$ cat src/rtl/mem_miss_controller_pkg.sv
`default_nettype none
// ============================================================================
// Module   : mem_miss_controller_pkg
// Purpose  : Shared types and constants for the cache-miss / memory-port
//            controller: FSM state encoding, refill target encodings and
//            address offset helpers.
// Revision : 1.0 - initial release
// ============================================================================
package mem_miss_controller_pkg;

  // Controller states; explicit 3-bit encoding
  typedef enum logic [2:0] {
    ST_IDLE    = 3'd0,
    ST_D_FILL  = 3'd1,
    ST_I_FILL  = 3'd2,
    ST_D_WRITE = 3'd3,
    ST_RELOOK  = 3'd4
  } state_t;

  // Refill target / last transaction owner
  localparam logic SEL_I = 1'b0;
  localparam logic SEL_D = 1'b1;

  // Number of byte-offset bits inside one cache line
  function automatic int line_off_bits(input int line_words, input int data_w);
    return $clog2(line_words * data_w / 8);
  endfunction

  // Number of byte-offset bits inside one data word
  function automatic int word_off_bits(input int data_w);
    return $clog2(data_w / 8);
  endfunction

endpackage : mem_miss_controller_pkg
`default_nettype wire

$ cat src/rtl/mem_miss_controller_stall_unit.sv
`default_nettype none
// ============================================================================
// Module   : mem_miss_controller_stall_unit
// Purpose  : Combinational decode of pipeline stage enables and the ID/EX
//            bubble from the controller state and the current miss/store
//            conditions.
// Revision : 1.0 - initial release
// ============================================================================
module mem_miss_controller_stall_unit
  import mem_miss_controller_pkg::*;
(
  input  logic [2:0] state,
  input  logic       last_sel,
  input  logic       d_miss,
  input  logic       d_store,
  input  logic       i_miss,
  output logic       pc_en,
  output logic       if_id_en,
  output logic       id_ex_en,
  output logic       ex_mem_en,
  output logic       mem_wb_en,
  output logic       id_ex_bubble
);

  logic freeze;   // whole pipeline held
  logic istall;   // front end held, back end drains with a bubble
  logic d_need;   // MEM stage needs the memory port

  assign d_need = d_miss | d_store;

  // Classify the cycle as run / front-end stall / full freeze.
  // A MEM-stage store seen during an I refill also freezes: letting the
  // back end advance would drop the write-through.
  always_comb begin
    freeze = 1'b0;
    istall = 1'b0;
    case (state)
      ST_IDLE: begin
        freeze = d_need;
        istall = i_miss & ~d_need;
      end
      ST_D_FILL, ST_D_WRITE: begin
        freeze = 1'b1;
      end
      ST_I_FILL: begin
        freeze = d_need;
        istall = ~d_need;
      end
      ST_RELOOK: begin
        if (last_sel == SEL_D) begin
          freeze = 1'b1;
        end else begin
          freeze = d_need;
          istall = ~d_need;
        end
      end
      default: begin
        freeze = 1'b0;
        istall = 1'b0;
      end
    endcase
  end

  assign pc_en        = ~freeze & ~istall;
  assign if_id_en     = ~freeze & ~istall;
  assign id_ex_en     = ~freeze;
  assign ex_mem_en    = ~freeze;
  assign mem_wb_en    = ~freeze;
  assign id_ex_bubble = istall;

endmodule : mem_miss_controller_stall_unit
`default_nettype wire

$ cat src/rtl/mem_miss_controller.sv
`default_nettype none
// ============================================================================
// Module   : mem_miss_controller
// Purpose  : Arbitrates the single main-memory port between I-cache refills,
//            D-cache refills and write-through stores, and freezes the
//            pipeline until the transaction completes and the cache re-looks.
// Revision : 1.0 - initial release
// ============================================================================
module mem_miss_controller
  import mem_miss_controller_pkg::*;
#(
  parameter int ADDR_W     = 32,
  parameter int DATA_W     = 32,
  parameter int LINE_WORDS = 4,
  parameter int CNT_W      = 16
) (
  input  logic                          clk,
  input  logic                          rst_n,
  input  logic                          if_req,
  input  logic                          if_hit,
  input  logic [ADDR_W-1:0]             if_addr,
  input  logic                          d_req,
  input  logic                          d_we,
  input  logic                          d_hit,
  input  logic [ADDR_W-1:0]             d_addr,
  input  logic [DATA_W-1:0]             d_wdata,
  output logic                          mm_req,
  output logic                          mm_we,
  output logic [ADDR_W-1:0]             mm_addr,
  output logic [DATA_W-1:0]             mm_wdata,
  input  logic                          mm_ack,
  output logic                          refill_valid,
  output logic                          refill_sel,
  output logic [$clog2(LINE_WORDS)-1:0] refill_idx,
  output logic                          pc_en,
  output logic                          if_id_en,
  output logic                          id_ex_en,
  output logic                          ex_mem_en,
  output logic                          mem_wb_en,
  output logic                          id_ex_bubble,
  output logic [CNT_W-1:0]              i_miss_cnt,
  output logic [CNT_W-1:0]              d_miss_cnt
);

  localparam int                IDX_W      = $clog2(LINE_WORDS);
  localparam int                LINE_OFF   = line_off_bits(LINE_WORDS, DATA_W);
  localparam int                WORD_OFF   = word_off_bits(DATA_W);
  localparam logic [ADDR_W-1:0] LINE_MASK  = {ADDR_W{1'b1}} << LINE_OFF;
  localparam logic [ADDR_W-1:0] WORD_MASK  = {ADDR_W{1'b1}} << WORD_OFF;
  localparam logic [ADDR_W-1:0] WORD_BYTES = ADDR_W'(DATA_W / 8);
  localparam logic [IDX_W-1:0]  LAST_IDX   = IDX_W'(LINE_WORDS - 1);

  state_t              state_q, state_d;
  logic                last_sel_q, last_sel_d;
  logic                mm_req_q, mm_req_d;
  logic                mm_we_q, mm_we_d;
  logic [ADDR_W-1:0]   mm_addr_q, mm_addr_d;
  logic [DATA_W-1:0]   mm_wdata_q, mm_wdata_d;
  logic [IDX_W-1:0]    idx_q, idx_d;
  logic [CNT_W-1:0]    i_cnt_q, i_cnt_d;
  logic [CNT_W-1:0]    d_cnt_q, d_cnt_d;

  logic d_miss, d_store, i_miss, ack, filling;

  assign d_miss  = d_req & ~d_we & ~d_hit;
  assign d_store = d_req & d_we;
  assign i_miss  = if_req & ~if_hit;
  // Acks outside an outstanding request are ignored
  assign ack     = mm_ack & mm_req_q;
  assign filling = (state_q == ST_D_FILL) || (state_q == ST_I_FILL);

  // Next-state, memory request and counter update
  always_comb begin
    state_d    = state_q;
    last_sel_d = last_sel_q;
    mm_req_d   = mm_req_q;
    mm_we_d    = mm_we_q;
    mm_addr_d  = mm_addr_q;
    mm_wdata_d = mm_wdata_q;
    idx_d      = idx_q;
    i_cnt_d    = i_cnt_q;
    d_cnt_d    = d_cnt_q;
    case (state_q)
      ST_IDLE: begin
        // The MEM-stage access is the older instruction, so it wins
        if (d_miss) begin
          state_d    = ST_D_FILL;
          last_sel_d = SEL_D;
          mm_req_d   = 1'b1;
          mm_we_d    = 1'b0;
          mm_addr_d  = d_addr & LINE_MASK;
          idx_d      = '0;
          if (d_cnt_q != {CNT_W{1'b1}}) d_cnt_d = d_cnt_q + CNT_W'(1);
        end else if (d_store) begin
          state_d    = ST_D_WRITE;
          last_sel_d = SEL_D;
          mm_req_d   = 1'b1;
          mm_we_d    = 1'b1;
          mm_addr_d  = d_addr & WORD_MASK;
          mm_wdata_d = d_wdata;
        end else if (i_miss) begin
          state_d    = ST_I_FILL;
          last_sel_d = SEL_I;
          mm_req_d   = 1'b1;
          mm_we_d    = 1'b0;
          mm_addr_d  = if_addr & LINE_MASK;
          idx_d      = '0;
          if (i_cnt_q != {CNT_W{1'b1}}) i_cnt_d = i_cnt_q + CNT_W'(1);
        end
      end
      ST_D_FILL, ST_I_FILL: begin
        if (ack) begin
          idx_d     = idx_q + IDX_W'(1);
          mm_addr_d = mm_addr_q + WORD_BYTES;
          if (idx_q == LAST_IDX) begin
            mm_req_d = 1'b0;
            state_d  = ST_RELOOK;
          end
        end
      end
      ST_D_WRITE: begin
        if (ack) begin
          mm_req_d = 1'b0;
          mm_we_d  = 1'b0;
          state_d  = ST_RELOOK;
        end
      end
      ST_RELOOK: begin
        state_d = ST_IDLE;
      end
      default: begin
        state_d  = ST_IDLE;
        mm_req_d = 1'b0;
        mm_we_d  = 1'b0;
      end
    endcase
  end

  // State and memory-port registers; reset aborts any burst in flight
  always_ff @(posedge clk or negedge rst_n) begin
    if (!rst_n) begin
      state_q    <= ST_IDLE;
      last_sel_q <= SEL_I;
      mm_req_q   <= 1'b0;
      mm_we_q    <= 1'b0;
      mm_addr_q  <= '0;
      mm_wdata_q <= '0;
      idx_q      <= '0;
      i_cnt_q    <= '0;
      d_cnt_q    <= '0;
    end else begin
      state_q    <= state_d;
      last_sel_q <= last_sel_d;
      mm_req_q   <= mm_req_d;
      mm_we_q    <= mm_we_d;
      mm_addr_q  <= mm_addr_d;
      mm_wdata_q <= mm_wdata_d;
      idx_q      <= idx_d;
      i_cnt_q    <= i_cnt_d;
      d_cnt_q    <= d_cnt_d;
    end
  end

  assign mm_req       = mm_req_q;
  assign mm_we        = mm_we_q;
  assign mm_addr      = mm_addr_q;
  assign mm_wdata     = mm_wdata_q;
  assign refill_valid = ack & filling;
  assign refill_sel   = last_sel_q;
  assign refill_idx   = idx_q;
  assign i_miss_cnt   = i_cnt_q;
  assign d_miss_cnt   = d_cnt_q;

  mem_miss_controller_stall_unit u_stall_unit (
    .state        (state_q),
    .last_sel     (last_sel_q),
    .d_miss       (d_miss),
    .d_store      (d_store),
    .i_miss       (i_miss),
    .pc_en        (pc_en),
    .if_id_en     (if_id_en),
    .id_ex_en     (id_ex_en),
    .ex_mem_en    (ex_mem_en),
    .mem_wb_en    (mem_wb_en),
    .id_ex_bubble (id_ex_bubble)
  );

endmodule : mem_miss_controller
`default_nettype wire

$ cat config.mk
export PLATFORM = ihp-sg13g2
export DESIGN_NAME = mem_miss_controller
export DESIGN_NICKNAME = d
export VERILOG_FILES = /design/src/rtl/mem_miss_controller_pkg.sv /design/src/rtl/mem_miss_controller_stall_unit.sv /design/src/rtl/mem_miss_controller.sv
export SDC_FILE = /design/constraint.sdc
export NUM_CORES = 1
export LEC_CHECK = 0
export ABC_CLOCK_PERIOD_IN_PS = 1900
export BUFFER_PORTS_ARGS = -buffer_cell sg13g2_buf_2
export CAP_MARGIN = 10
export CORE_AREA = 18 18 190 193
export DETAILED_ROUTE_END_ITERATION = 6
export DIE_AREA = 0 0 208 211
export SLEW_MARGIN = 20
export SYNTH_ARGS = -nofsm -noshare
export SYNTH_HDL_FRONTEND = slang
export SYNTH_SLANG_ARGS = --single-unit
$ cat constraint.sdc
create_clock -name clk -period 1.9 [get_ports clk]
set_input_delay 0.095 -clock clk [delete_from_list [all_inputs] [get_ports clk]]
set_output_delay 0.095 -clock clk [all_outputs]
set_load 0.02 [all_outputs]
== Yosys cells after proc, flatten, opt, wreduce, memory -nomap -nowiden ==
Index checks and enable logic that the tools add are counted.
Word-level totals
  flip-flop bits (word level): 104
  output and inout bits: 108
  logic and storage cells: 95
Cells by class
  add/subtract/negate cells: 4
  equal/unequal tests: 13
  multiplexer cells: 33
  bitwise gates (word level): 19
  reduce and logical (&&, ||, !) cells: 17
Operators by type and width (count)
  32-bit 2-to-1 mux: 4
  32-bit case mux with 2 select lines: 1
  16-bit by 1-bit adder with 16-bit output, second input constant: 2
  32-bit by 3-bit adder with 32-bit output, second input constant: 1
  16-bit != test, second input constant: 2
  3-bit 2-to-1 mux: 6
  1-bit 2-to-1 mux: 12
  3-bit AND reduction: 4
  1-bit NOT: 10
  5-bit AND reduction: 2
  1-bit case mux with 3 select lines: 3
  3-bit case mux with 3 select lines: 1
  1-bit bitwise AND: 8
  2-bit 2-to-1 mux: 4
  4-bit AND reduction: 2
  3-bit by 2-bit == test with 1-bit output, second input constant: 2
  2-bit != test, second input constant: 3
  2-bit OR reduction: 3
  4-bit by 1-bit != test with 1-bit output, second input constant: 1
  1-bit case mux with 4 select lines: 1
  2-bit case mux with 2 select lines: 1
  3-bit by 1-bit == test with 1-bit output, second input constant: 1
  3-bit == test, second input constant: 1
  3-bit zero test: 1
  other kinds (10): 10

== Logic depth before layout (Yosys ltp) ==
Gate-level depths: netlist of the first run.
  word-level depth: 9
  mapped depth: 8
  mapped depth without buffers: 5

== Hierarchy ==
From an unflattened synthesis of the first run, not the netlist that was laid out.
Unflattened totals
  cell total of the unflattened synthesis: 618
  area total of the unflattened synthesis: 10493.6 um^2
Modules (own cells, without submodules)
  mem_miss_controller: times used 1, cells each 605, area an instance 10361.2 um^2
  mem_miss_controller_stall_unit: times used 1, cells each 13, area an instance 132.5 um^2

== Worst setup path after synthesis of the first run ==
No wires, ideal clock.
  kind: reg-to-output
  start: register state_q[1]
  end: output pc_en
  arrival time: 1278 ps
  required time: 1805 ps
  slack: 527 ps
  stages on the path, launching flop included: 8
  path buffers: 3
  cell sequence: dfrbpq_1 -> buf_16 -> buf_1 -> o21ai_1 -> inv_1 -> nor4_1 -> nor2_1 -> buf_1
On the way
  elaborated cells between the ends (all ways): 12
RTL lines
  start: declaration: RTL line mem_miss_controller.sv:53  | state_t state_q, state_d;
  start signal: assignment: RTL line mem_miss_controller.sv:152  | state_q <= state_d;
  3-bit == test (tied with other cells): RTL line mem_miss_controller_stall_unit.sv:37  | case (state)
  1-bit case mux with 3 select lines *: RTL line mem_miss_controller_stall_unit.sv:37
  named net id_ex_bubble: RTL line mem_miss_controller.sv:40  | output logic id_ex_bubble,
  1-bit NOT *
  1-bit bitwise AND *
  end: declaration: RTL line mem_miss_controller.sv:35  | output logic pc_en,
Mark *: on every way through the listed nets, which the timed path passes. The rest lies on a longest branch.

== Worst setup path after layout of the first run ==
  start: register state_q[0]
  end: register mm_addr_q[11] (netlist: mm_addr[11])
On the way
  word-level cells in the longest chain between the ends: 4
  elaborated cells between the ends (all ways): 9
RTL lines
  3-bit by 1-bit == test with 1-bit output or 3-bit by 2-bit == test with 1-bit output (tied branches): RTL line mem_miss_controller.sv:83  | case (state_q)
  2-bit OR reduction
  2-bit != test (no source line) or 2-bit nonzero test (tied branches)
  3-bit AND reduction (no source line)
  end signal: assignment: RTL line mem_miss_controller.sv:156  | mm_addr_q <= mm_addr_d;
  end: declaration: RTL line mem_miss_controller.sv:57  | logic [ADDR_W-1:0] mm_addr_q, mm_addr_d;
Several ways; a longest one is shown, not always the timed one.
A chain may end at the register's enable or synchronous reset.

==> results of run 1 <==
state kept, by name, indices dropped and copies added, names as in the netlist:
| register | cells |
|---|---|
| refill_idx | 2 |
| mm_addr | 30 |
| refill_sel | 1 |
| state_q | 3 |
| mm_we | 1 |
| i_miss_cnt | 16 |
| mm_req | 1 |
| d_miss_cnt | 16 |
| mm_wdata | 32 |
cell usage in the layout (no fill, tap or decap), types with 33 or more instances in the layout:
| cell | count |
|---|---|
| buf_2 | 209 |
| inv_1 | 37 |
| dfrbpq_1 | 102 |
| nand3_1 | 50 |
| mux2_1 | 52 |
| dlygate4sd3_1 | 33 |
| o21ai_1 | 68 |
| buf_1 | 64 |
| a21oi_1 | 37 |
| nand2_1 | 42 |
stage by stage:
step / area [um^2] / util (%) / hold WS, ps / total power, W / setup WS [ps]
final: 13400 / 45.0 / 29.6 / 0.00988 / 344
after global routing: 13400 / 45.0 / 7.88 / 0.0104 / 208
after CTS: 13400 / 45.0 / 12.0 / 0.00995 / 312
after detailed placement: 12100 / 40.5 / 285 / 0.00793 / 363
after global placement: 12100 / 40.5 / 280 / 0.00790 / 360
after floorplan: 10200 / - / 192 / 0.00666 / 527
metal layers:
metal	GRT usage [%]	routed length [um]
Metal3	12.9	12000
Metal5	0	0
Metal4	0	656
Metal2	18.5	13100
path summary, 6_finish.rpt:
kind	cells past startpoint	slack, ps	to	start
worst min register to register	1	290	i_miss_cnt[11]	i_miss_cnt[11]
max in group asynchronous	4	1280	d_miss_cnt[9]	rst_n
worst max register to register	7	340	mm_addr[11]	state_q[0]
worst min-delay path	1	30	mm_addr[12]	rst_n
worst max-delay path	7	340	mm_addr[11]	state_q[0]
min in group clk	5	100	state_q[1]	d_we
power breakdown:
part,internal [W],switching [W]
clock,0.00128,0.000654
combinational,0.00141,0.00209
sequential,0.00401,0.000439
cell families after synthesis:
logic type / after synthesis
other cells: 1
buf+inv: 80
mux: 52
flops: 102
simple gates: 209
compound gates: 133
xor+xnor: 20
layout make-up:
class	instances	share of cell area, %
clock buffers	17	5.59
clock inverters	10	0.406
inverters	27	1.10
multi-input cells	414	33.9
flip-flops and latches	102	37.3
tie cells	2	0.108
repair buffers	306	21.6
==> metrics.yaml, run 1 <==
run_status:
  run_status: "finished, violations left"
  violations: "max-fanout violations"
floorplanning:
  core_area_um2: 29800
  die_width_um: 208
  floorplan.initialDensity_pct: 34.3
  fp-row-count: 46
  taps: 0
  die-height_um: 211
  die_area_um2: 43900
  top_level_ports: 212
power:
  vdd.ir_drop.worst_mv: 33.0
  powerDensity_nw_per_um2: 737
  p_leak_nw: 1120
route:
  drcViolationCount: 0
  avgViaCountPerCell: 6.06
  detail_route.wl_per_cell_um: 29.3
  vias: 5322
  drtPass1Iterations: 4
  initialDrtViolationCount: 294
  final_antenna_net_count: 0
  totalWireLength_mm: 25.7
logic_synthesis:
  synth_area_um2: 10200
  synth_cell_types: 35
  yosys.area.top_type_share_pct: 48.9
  multiplexer_fraction_of_the_synthesized_cell_area_pct: 9.24
  synth_flop_cell: "dfrbpq_1"
  synth_seq_area_share_pct: 48.9
  syn_inst_count: 597
  synth-xor-area-share_pct: 2.84
  synth_area_leaders: "dfrbpq_1, mux2_1, o21ai_1, nand3_1, a21oi_1"
  syn_avg_cell_area_um2: 17.1
  yosysWarningCount: 1
  synthMostInstantiatedCell: "dfrbpq_1"
  synth_seq_cells: 102
  yosys.area_share.simple_pct: 19.9
  main_combinational_cell_family_by_area_after_synthesis: "simple AND/OR/NAND/NOR gates"
  synth-compound-area-share_pct: 12.6
  yosys-top-cells-count: "dfrbpq_1, o21ai_1, mux2_1"
  synth_top_cell_by_area: "dfrbpq_1"
cts:
  cts_buffer_depth: 2
  clock_sink_count: 102
  cts.reportedPaths.clkPinSlew_ps: 30
  post_cts_repair_setup_buffers: 0
  cts.hold.buffers_added: 33
  h-tree-depth: 4
  tritoncts: "done"
  clk_root_buffer_cell: "buf_8"
  clock_latency_ps: 300
  numCtsBuffers: 17
  post_cts.resized_instances: 0
timing:
  setup_repair_after_global_routing_missed_its_margin: "false"
  min_period_ps: 1560
  timing_hold_violations_final: 0
  clock_skew_ps: 2.10
  report.final.slew_viol_count: 0
  maxSlewHeadroom_pct: 81.3
  max_freq_mhz: 643
  drv_fanout: 1
  tightest_slew_ps: 470
  timing.setup.tns_ps: 0
  setup_violations: 0
  finalCritPeriodShare_pct: 81.9
setup_path:
  cp_data_required_time_ps: 2070
  timing.critical_path.arrival_ps: 1730
  critical_path_buf_inv_count: 2
  cpPeakStageDelay_ps: 380
  critPathMaxFanout: 8
  path_class: "flip-flop to flip-flop"
  timing.critical_path.to_type: "flip-flop"
  cell_chain_critical_path: "or2_1 > a21o_1 > o21ai_1 > buf_2 > buf_1 > o21ai_1 > a22oi_1"
  path_common_cell: "o21ai_1"
  timing.critical_path.from_type: "flip-flop"
  worst_path_max_delay_cell: "o21ai_1"
  path_delay_family: "compound AO/OA/AOI/OAI gates"
placement:
  dp_cells: 818
  dp.final_hpwl_mm: 20.3
  portBuffers: 203
  place_congestion: 0.549
layout:
  layout.area.seq_um2: 5000
  syn_to_final_growth_pct: 31.3
  layoutNonFillerInstCount: 878
  fillers: 1776
  n_antenna_cell: 0
  layout.nets: 974
  ratio_of_cells_with_drive_above_1_in_the_final_layout_pct: 26.5
  multi_input_comb_area_um2: 4550
grt:
  gr-usage-all-layers_pct: 7.75
  grt_pass1_vias: 5400
  grt_overflow: 0
  grt_pass1_wl_mm: 38.4
  antenna_found_initial: 0
  grt_start_max_net_pins: 17
worst_hold_path:
  hold_path_class: "input pin to async pin"
flow_run:
  maxCapViolCount: 0
(Power assumes the default switching activity.)
==> run 2, diff against run 1 <==
Settings changed: ABC_CLOCK_PERIOD_IN_PS 1900 to 1200.
Clock period 1.9 ns to 1.2 ns, I/O delays scaled along.
==> run 2 against run 1 <==
  * The flow finishes with violations (max-fanout violations, negative setup slack)
  * Hold slack improved by 33 ps
  * Via count rose by 7.4%
  * Sequential share of layout area fell by 4.2 points
  * Utilization rose by 6.1 points
  * Non-clock buffer count rose by 118
  * Largest cell class unchanged
  * Flip-flop and latch count did not move
  * Largest power group is now combinational cells
  * Die area did not move
  * Clock-buffer cell count rose by 5
==> metrics.yaml, run 2 (synthesis results as in run 1) <==
run_status:
  run_status: "finished, violations left"
  violations: "max-fanout violations, negative setup slack"
route:
  drcViolationCount: 0  # unchanged
  initialDrtViolationCount: 264  # -10%
  drtPass1Iterations: 5  # +1
  final_antenna_net_count: 0  # unchanged
  detail_route.wl_per_cell_um: 27.3  # -6.6%
  vias: 5715  # +7.4%
  avgViaCountPerCell: 5.71  # -5.8%
  totalWireLength_mm: 27.4  # +6.5%
power:
  powerDensity_nw_per_um2: 1170  # +59%
  vdd.ir_drop.worst_mv: 10.8  # -67%
  p_leak_nw: 1030  # -7.6%
  design_power_total_w: 0.0178  # +81%
cts:
  clock_sink_count: 102  # unchanged
  cts.reportedPaths.clkPinSlew_ps: 30  # about the same
  tritoncts: "done"
  clk_root_buffer_cell: "buf_8"
  numCtsBuffers: 17  # unchanged
  cts_buffer_depth: 2  # unchanged
  clock_latency_ps: 300  # about the same
  h-tree-depth: 4  # unchanged
setup_path:
  timing.critical_path.arrival_ps: 1410  # -320 ps
  r2r_setup_slack_ps: -40  # -380 ps
  rr_endpoint: "mm_addr[29]"
  critPathMaxFanout: 4  # -4
  timing.critical_path.from_type: "flip-flop"
  critical_path.reg2reg.startpoint: "mm_addr[12]"
  cp_data_required_time_ps: 1370  # -700 ps
  worst_r2r_path_depth: 6  # -1
  path_class: "flip-flop to flip-flop"
  worst_setup_path_endpoint: "mm_addr[29]"
  timing.critical_path.to_type: "flip-flop"
  critical_path.startpoint: "mm_addr[12]"
floorplanning:
  floorplan.initialDensity_pct: 34.3  # unchanged
  taps: 0  # unchanged
  core_area_um2: 29800  # unchanged
  die_area_um2: 43900  # unchanged
  fp-row-count: 46  # unchanged
  die-height_um: 211  # unchanged
  die_width_um: 208  # unchanged
  top_level_ports: 212  # unchanged
layout:
  layout_commonest_cell: "buf_2"
  fillers: 1700  # -4.3%
  largest_register_ff_count: 32  # unchanged
  layoutNonFillerInstCount: 1001  # +14%
  layout.nets: 1092  # +12%
  syn_to_final_growth_pct: 49.2
  finalInstanceArea_um2: 15200  # +14%
  mostFrequentLayoutCells: "buf_2, buf_1, dfrbpq_1"
  ratio_of_cells_with_drive_above_1_in_the_final_layout_pct: 35.2  # +8.6 points
  n_antenna_cell: 0  # unchanged
grt:
  grt_pass1_wl_mm: 40.5  # +5.5%
  grt_overflow: 0  # unchanged
  antenna_found_initial: 0  # unchanged
  gr-usage-all-layers_pct: 8.06  # +0.31 points
  grt_pass1_vias: 5729  # +6.1%
  grt_start_max_net_pins: 17  # unchanged
timing:
  setup_violations: 8  # +8
  worst_hold_slack_ps: 62.1  # +32.5 ps
  maxSlewHeadroom_pct: 89.5  # +8.3 points
  setup_repair_after_global_routing_missed_its_margin: "true"
  drv_fanout: 1  # unchanged
  tightest_slew_ps: 263  # -207 ps
  min_period_ps: 1240  # -316 ps
  timing_hold_violations_final: 0  # unchanged
  finalWorstSetupSlack_ps: -40.0  # -384 ps
  finalCritPeriodShare_pct: 103  # +21 points
  report.final.slew_viol_count: 0  # unchanged
  max_freq_mhz: 806  # +25%
  clock_skew_ps: 3.15  # +1.05 ps
placement:
  dp_cells: 912  # +11%
  placed_area_um2: 13200  # +9.5%
  place_congestion: 0.542  # -1.3%
  portBuffers: 203  # unchanged
  dp.final_hpwl_mm: 20.9  # +3.3%
  pre_cts_worst_setup_slack_ps: -66.7  # -430 ps
worst_hold_path:
  hold_path_class: "input pin to flip-flop"
flow_run:
  maxCapViolCount: 0  # unchanged
[run 2: changes by cell type in the layout (fill, tap and decap cells not counted), sizes merged]
cell / change
buf: +123
[run 2: worst min path at each step]
stage | start | endpoint | slack [ps] | cells past startpoint
6_report | d_addr[3] | mm_addr[3] | 60 | 4
3_5_place_dp | d_wdata[21] | mm_wdata[21] | 250 | 2
5_1_grt | d_addr[3] | mm_addr[3] | 50 | 4
2_1_floorplan | rst_n | d_miss_cnt[0] | 160 | 0
3_3_place_gp | d_wdata[24] | mm_wdata[24] | 250 | 2
4_1_cts | d_addr[3] | mm_addr[3] | 30 | 4
[run 2: per-layer routing]
metal   vias up  share of wire [%]  global-route usage, %  wire [um]
Metal5        -                  0                      0          0
Metal4        0                2.6                      0        717
Metal3      111                 42                   12.1      11400
Metal2     2588                 56                   20.9      15200
Metal1     3016                  -                      -          -
[run 2: what timing repair did]
| item | in CTS | in global routing |
|---|---|---|
| endpoints found under the setup margin | 33 | 62 |
| hold endpoints to repair | 33 | 0 |
| hold buffers | 33 | 0 |
| pin swaps | 25 | 47 |
| resized for setup | 24 | 49 |
| setup buffers | 5 | 19 |
[run 2: cell type report]
cell class,instances,area (um^2),share of cell area (%)
sequential,102,5030,33.0
multi-input combinational,414,4730,31.0
timing repair buffer,424,4470,29.3
clock buffer,22,786,5.16
inverter,27,152,1.00
clock inverter,10,54.4,0.357
tie,2,14.5,0.0953
[run 2: where the power goes]
group	internal, W	total (W)	switching, W
Clock	0.00207	0.00313	0.00106
Sequential	0.00640	0.00687	0.000470
Combinational	0.00385	0.00785	0.00400
Total	0.0123	0.0178	0.00553
[run 2: worst max-delay path: stages, from the launching register on]
cell,delay [ps]
dfrbpq_2,190
nand4_1,170
or4_1,270
buf_2,130
nor4_1,180
o21ai_1,80
a22oi_1,90
[run 2: per-stage QoR]
| stage | TNS, ps | util (%) |
|---|---|---|
| global placement | -593 | 44.4 |
| finish | -124 | 51.1 |
| global route | -2110 | 51.1 |
| floorplan | -393 | - |
| CTS | -194 | 49.6 |
| detailed placement | -627 | 44.4 |
==> run 3, diff against run 2 <==
Settings changed: ABC_CLOCK_PERIOD_IN_PS 1200 to 1500.
Clock period 1.2 ns to 1.5 ns, I/O delays scaled along.
==> run 3 against run 2 <==
  * The flow finishes with violations (max-fanout violations)
  * Register-to-register slack gained 140 ps
  * Utilization is 4.9 points lower
  * Critical path type unchanged
  * Via count decreased by 4.2%
  * Worst setup slack better by 140 ps
  * First-iteration DRC count decreased by 0.38%
  * Hold slack gained 25 ps
  * Die area unchanged
  * Total power fell by 27%
  * Critical endpoint is now mm_addr[31]
  * Non-clock buffer count down 96
  * Sequential share of layout area is 3.2 points higher
  * Clock skew rose by 1.9 ps
==> metrics.yaml, run 3 (synthesis results as in run 1) <==
grt:
  gr-usage-all-layers_pct: 7.95  # -0.11 points
  grt_pass1_vias: 5656  # -1.3%
  grt_start_max_net_pins: 17  # unchanged
  antenna_found_initial: 0  # unchanged
  grt_overflow: 0  # unchanged
  grt_pass1_wl_mm: 39.7  # -1.8%
timing:
  finalWorstSetupSlack_ps: 100  # +140 ps
  timing_hold_violations_final: 0  # unchanged
  min_period_ps: 1400  # +160 ps
  clock_skew_ps: 5.02  # +1.86 ps
  setup_repair_after_global_routing_missed_its_margin: "true"
  maxSlewHeadroom_pct: 86.2  # -3.4 points
  setup_violations: 0  # -8
  drv_fanout: 1  # unchanged
  max_freq_mhz: 714  # -11%
  tightest_slew_ps: 347  # +84.3 ps
  report.final.slew_viol_count: 0  # unchanged
  finalCritPeriodShare_pct: 93.3  # -10 points
floorplanning:
  core_area_um2: 29800  # unchanged
  fp-row-count: 46  # unchanged
  die_area_um2: 43900  # unchanged
  top_level_ports: 212  # unchanged
  die_width_um: 208  # unchanged
  die-height_um: 211  # unchanged
  taps: 0  # unchanged
  floorplan.initialDensity_pct: 34.3  # unchanged
route:
  final_antenna_net_count: 0  # unchanged
  vias: 5476  # -4.2%
  drtPass1Iterations: 4  # -1
  initialDrtViolationCount: 263  # -0.38%
  wl_metal4_um: 652  # -9.1%
  avgViaCountPerCell: 6.08  # +6.6%
  drcViolationCount: 0  # unchanged
  detail_route.wl_per_cell_um: 29.7  # +8.7%
  detailroute.wirelength.metal3_mm: 12.4  # +8.2%
  totalWireLength_mm: 26.7  # -2.3%
  routedLengthmetal2_mm: 13.7  # -9.9%
layout:
  ratio_of_cells_with_drive_above_1_in_the_final_layout_pct: 28.4  # -6.7 points
  layout_commonest_cell: "buf_2"
  n_antenna_cell: 0  # unchanged
  mostFrequentLayoutCells: "buf_2, dfrbpq_1, o21ai_1"
  syn_to_final_growth_pct: 35.0
  fillers: 1757  # +3.4%
  largest_register_ff_count: 32  # unchanged
  layout.nets: 996  # -8.8%
power:
  clock_power_share_pct: 19.0  # +1.5 points
  p_leak_nw: 1100  # +6.4%
  vdd.ir_drop.worst_mv: 12.9  # +19%
  design_power_total_w: 0.0130  # -27%
  pwr-share-comb_pct: 37.7  # -6.3 points
  power.share.sequential_pct: 43.3  # +4.8 points
  powerDensity_nw_per_um2: 941  # -20%
  netSwitchingFraction_pct: 32.1  # +1.2 points
  intPower_w: 0.00881  # -29%
  p_switching_w: 0.00417  # -25%
cts:
  numCtsBuffers: 17  # unchanged
  h-tree-depth: 4  # unchanged
  cts.reportedPaths.clkPinSlew_ps: 30  # about the same
  clock_sink_count: 102  # unchanged
  cts_buffer_depth: 2  # unchanged
  clk_root_buffer_cell: "buf_8"
  tritoncts: "done"
  clock_latency_ps: 300  # about the same
placement:
  portBuffers: 203  # unchanged
  dp.final_hpwl_mm: 20.8  # -0.41%
  pre_cts_worst_setup_slack_ps: 101  # +167 ps
  place_congestion: 0.550  # +1.5%
setup_path:
  timing.critical_path.from_type: "flip-flop"
  critPathMaxFanout: 7  # +3
  path_class: "flip-flop to flip-flop"
  timing.critical_path.to_type: "flip-flop"
  cp_data_required_time_ps: 1680  # +310 ps
  timing.critical_path.arrival_ps: 1580  # +170 ps
run_status:
  violations: "max-fanout violations"
  run_status: "finished, violations left"
worst_hold_path:
  hold_path_class: "input pin to flip-flop"
flow_run:
  maxCapViolCount: 0  # unchanged
==> run 3: area by class of cell <==
| cell class | count | area [um^2] | area share, % |
|---|---|---|---|
| Timing Repair Buffer | 328 | 3250 | 23.6 |
| Sequential cell | 102 | 5000 | 36.3 |
| Clock inverter | 10 | 54.4 | 0.395 |
| Tie cell | 2 | 14.5 | 0.105 |
| Multi-Input combinational cell | 414 | 4570 | 33.1 |
| Inverter | 27 | 147 | 1.07 |
| Clock buffer | 17 | 749 | 5.44 |
==> run 3: routing by layer <==
metal / part of all wire [%] / track usage (%) / vias up
Metal1: - / - / 2816
Metal2: 51 / 18.9 / 2543
Metal3: 46 / 13.2 / 117
Metal4: 2.4 / 0.238 / 0
Metal5: 0 / 0 / -
==> run 3: repair_timing <==
action / 4_1_cts / 5_1_grt
resized for setup: 4 / 5
hold buffers: 34 / 0
hold endpoints to repair: 34 / 0
setup endpoints to repair: 3 / 17
setup buffers: 0 / 3
pin swaps: 0 / 3
==> run 3: worst max-delay path: stages (launching register included) <==
cell	delay (ps)
dfrbpq_1	220
and4_1	240
nand4_1	130
buf_1	170
or4_1	250
o21ai_1	110
and4_1	160
==> run 3: final timing paths <==
check / from / end / slack (ps) / depth (start not counted)
max: mm_addr[5] / mm_addr[31] / 100 / 6
min: d_addr[3] / mm_addr[3] / 90 / 4
max reg2reg: mm_addr[5] / mm_addr[31] / 100 / 6
min reg2reg: i_miss_cnt[3] / i_miss_cnt[3] / 290 / 1
max in group asynchronous: rst_n / mm_wdata[12] / 590 / 4
min in group asynchronous: rst_n / mm_wdata[22] / 390 / 2
==> run 3: power groups by stage <==
stage,registers (W),clock network [W],logic [W]
final,0.00562,0.00246,0.00490
after global routing,0.00571,0.00262,0.00535
after CTS,0.00561,0.00251,0.00481
after detailed placement,0.00564,0,0.00472
after global placement,0.00561,0,0.00468
after floorplan,0.00606,0,0.00238
==> run 3: metrics by stage <==
stage | utilization [%] | TNS [ps] | cell area, um^2 | std cells | hold WS (ps)
floorplan | - | 0 | 10200 | 598 | 172
global placement | 41.4 | 0 | 12300 | 836 | 269
detailed placement | 41.4 | 0 | 12300 | 836 | 269
CTS | 46.1 | -28.0 | 13700 | 897 | 59.0
global route | 46.3 | -18.3 | 13800 | 900 | 76.6
finish | 46.3 | 0 | 13800 | 900 | 86.8
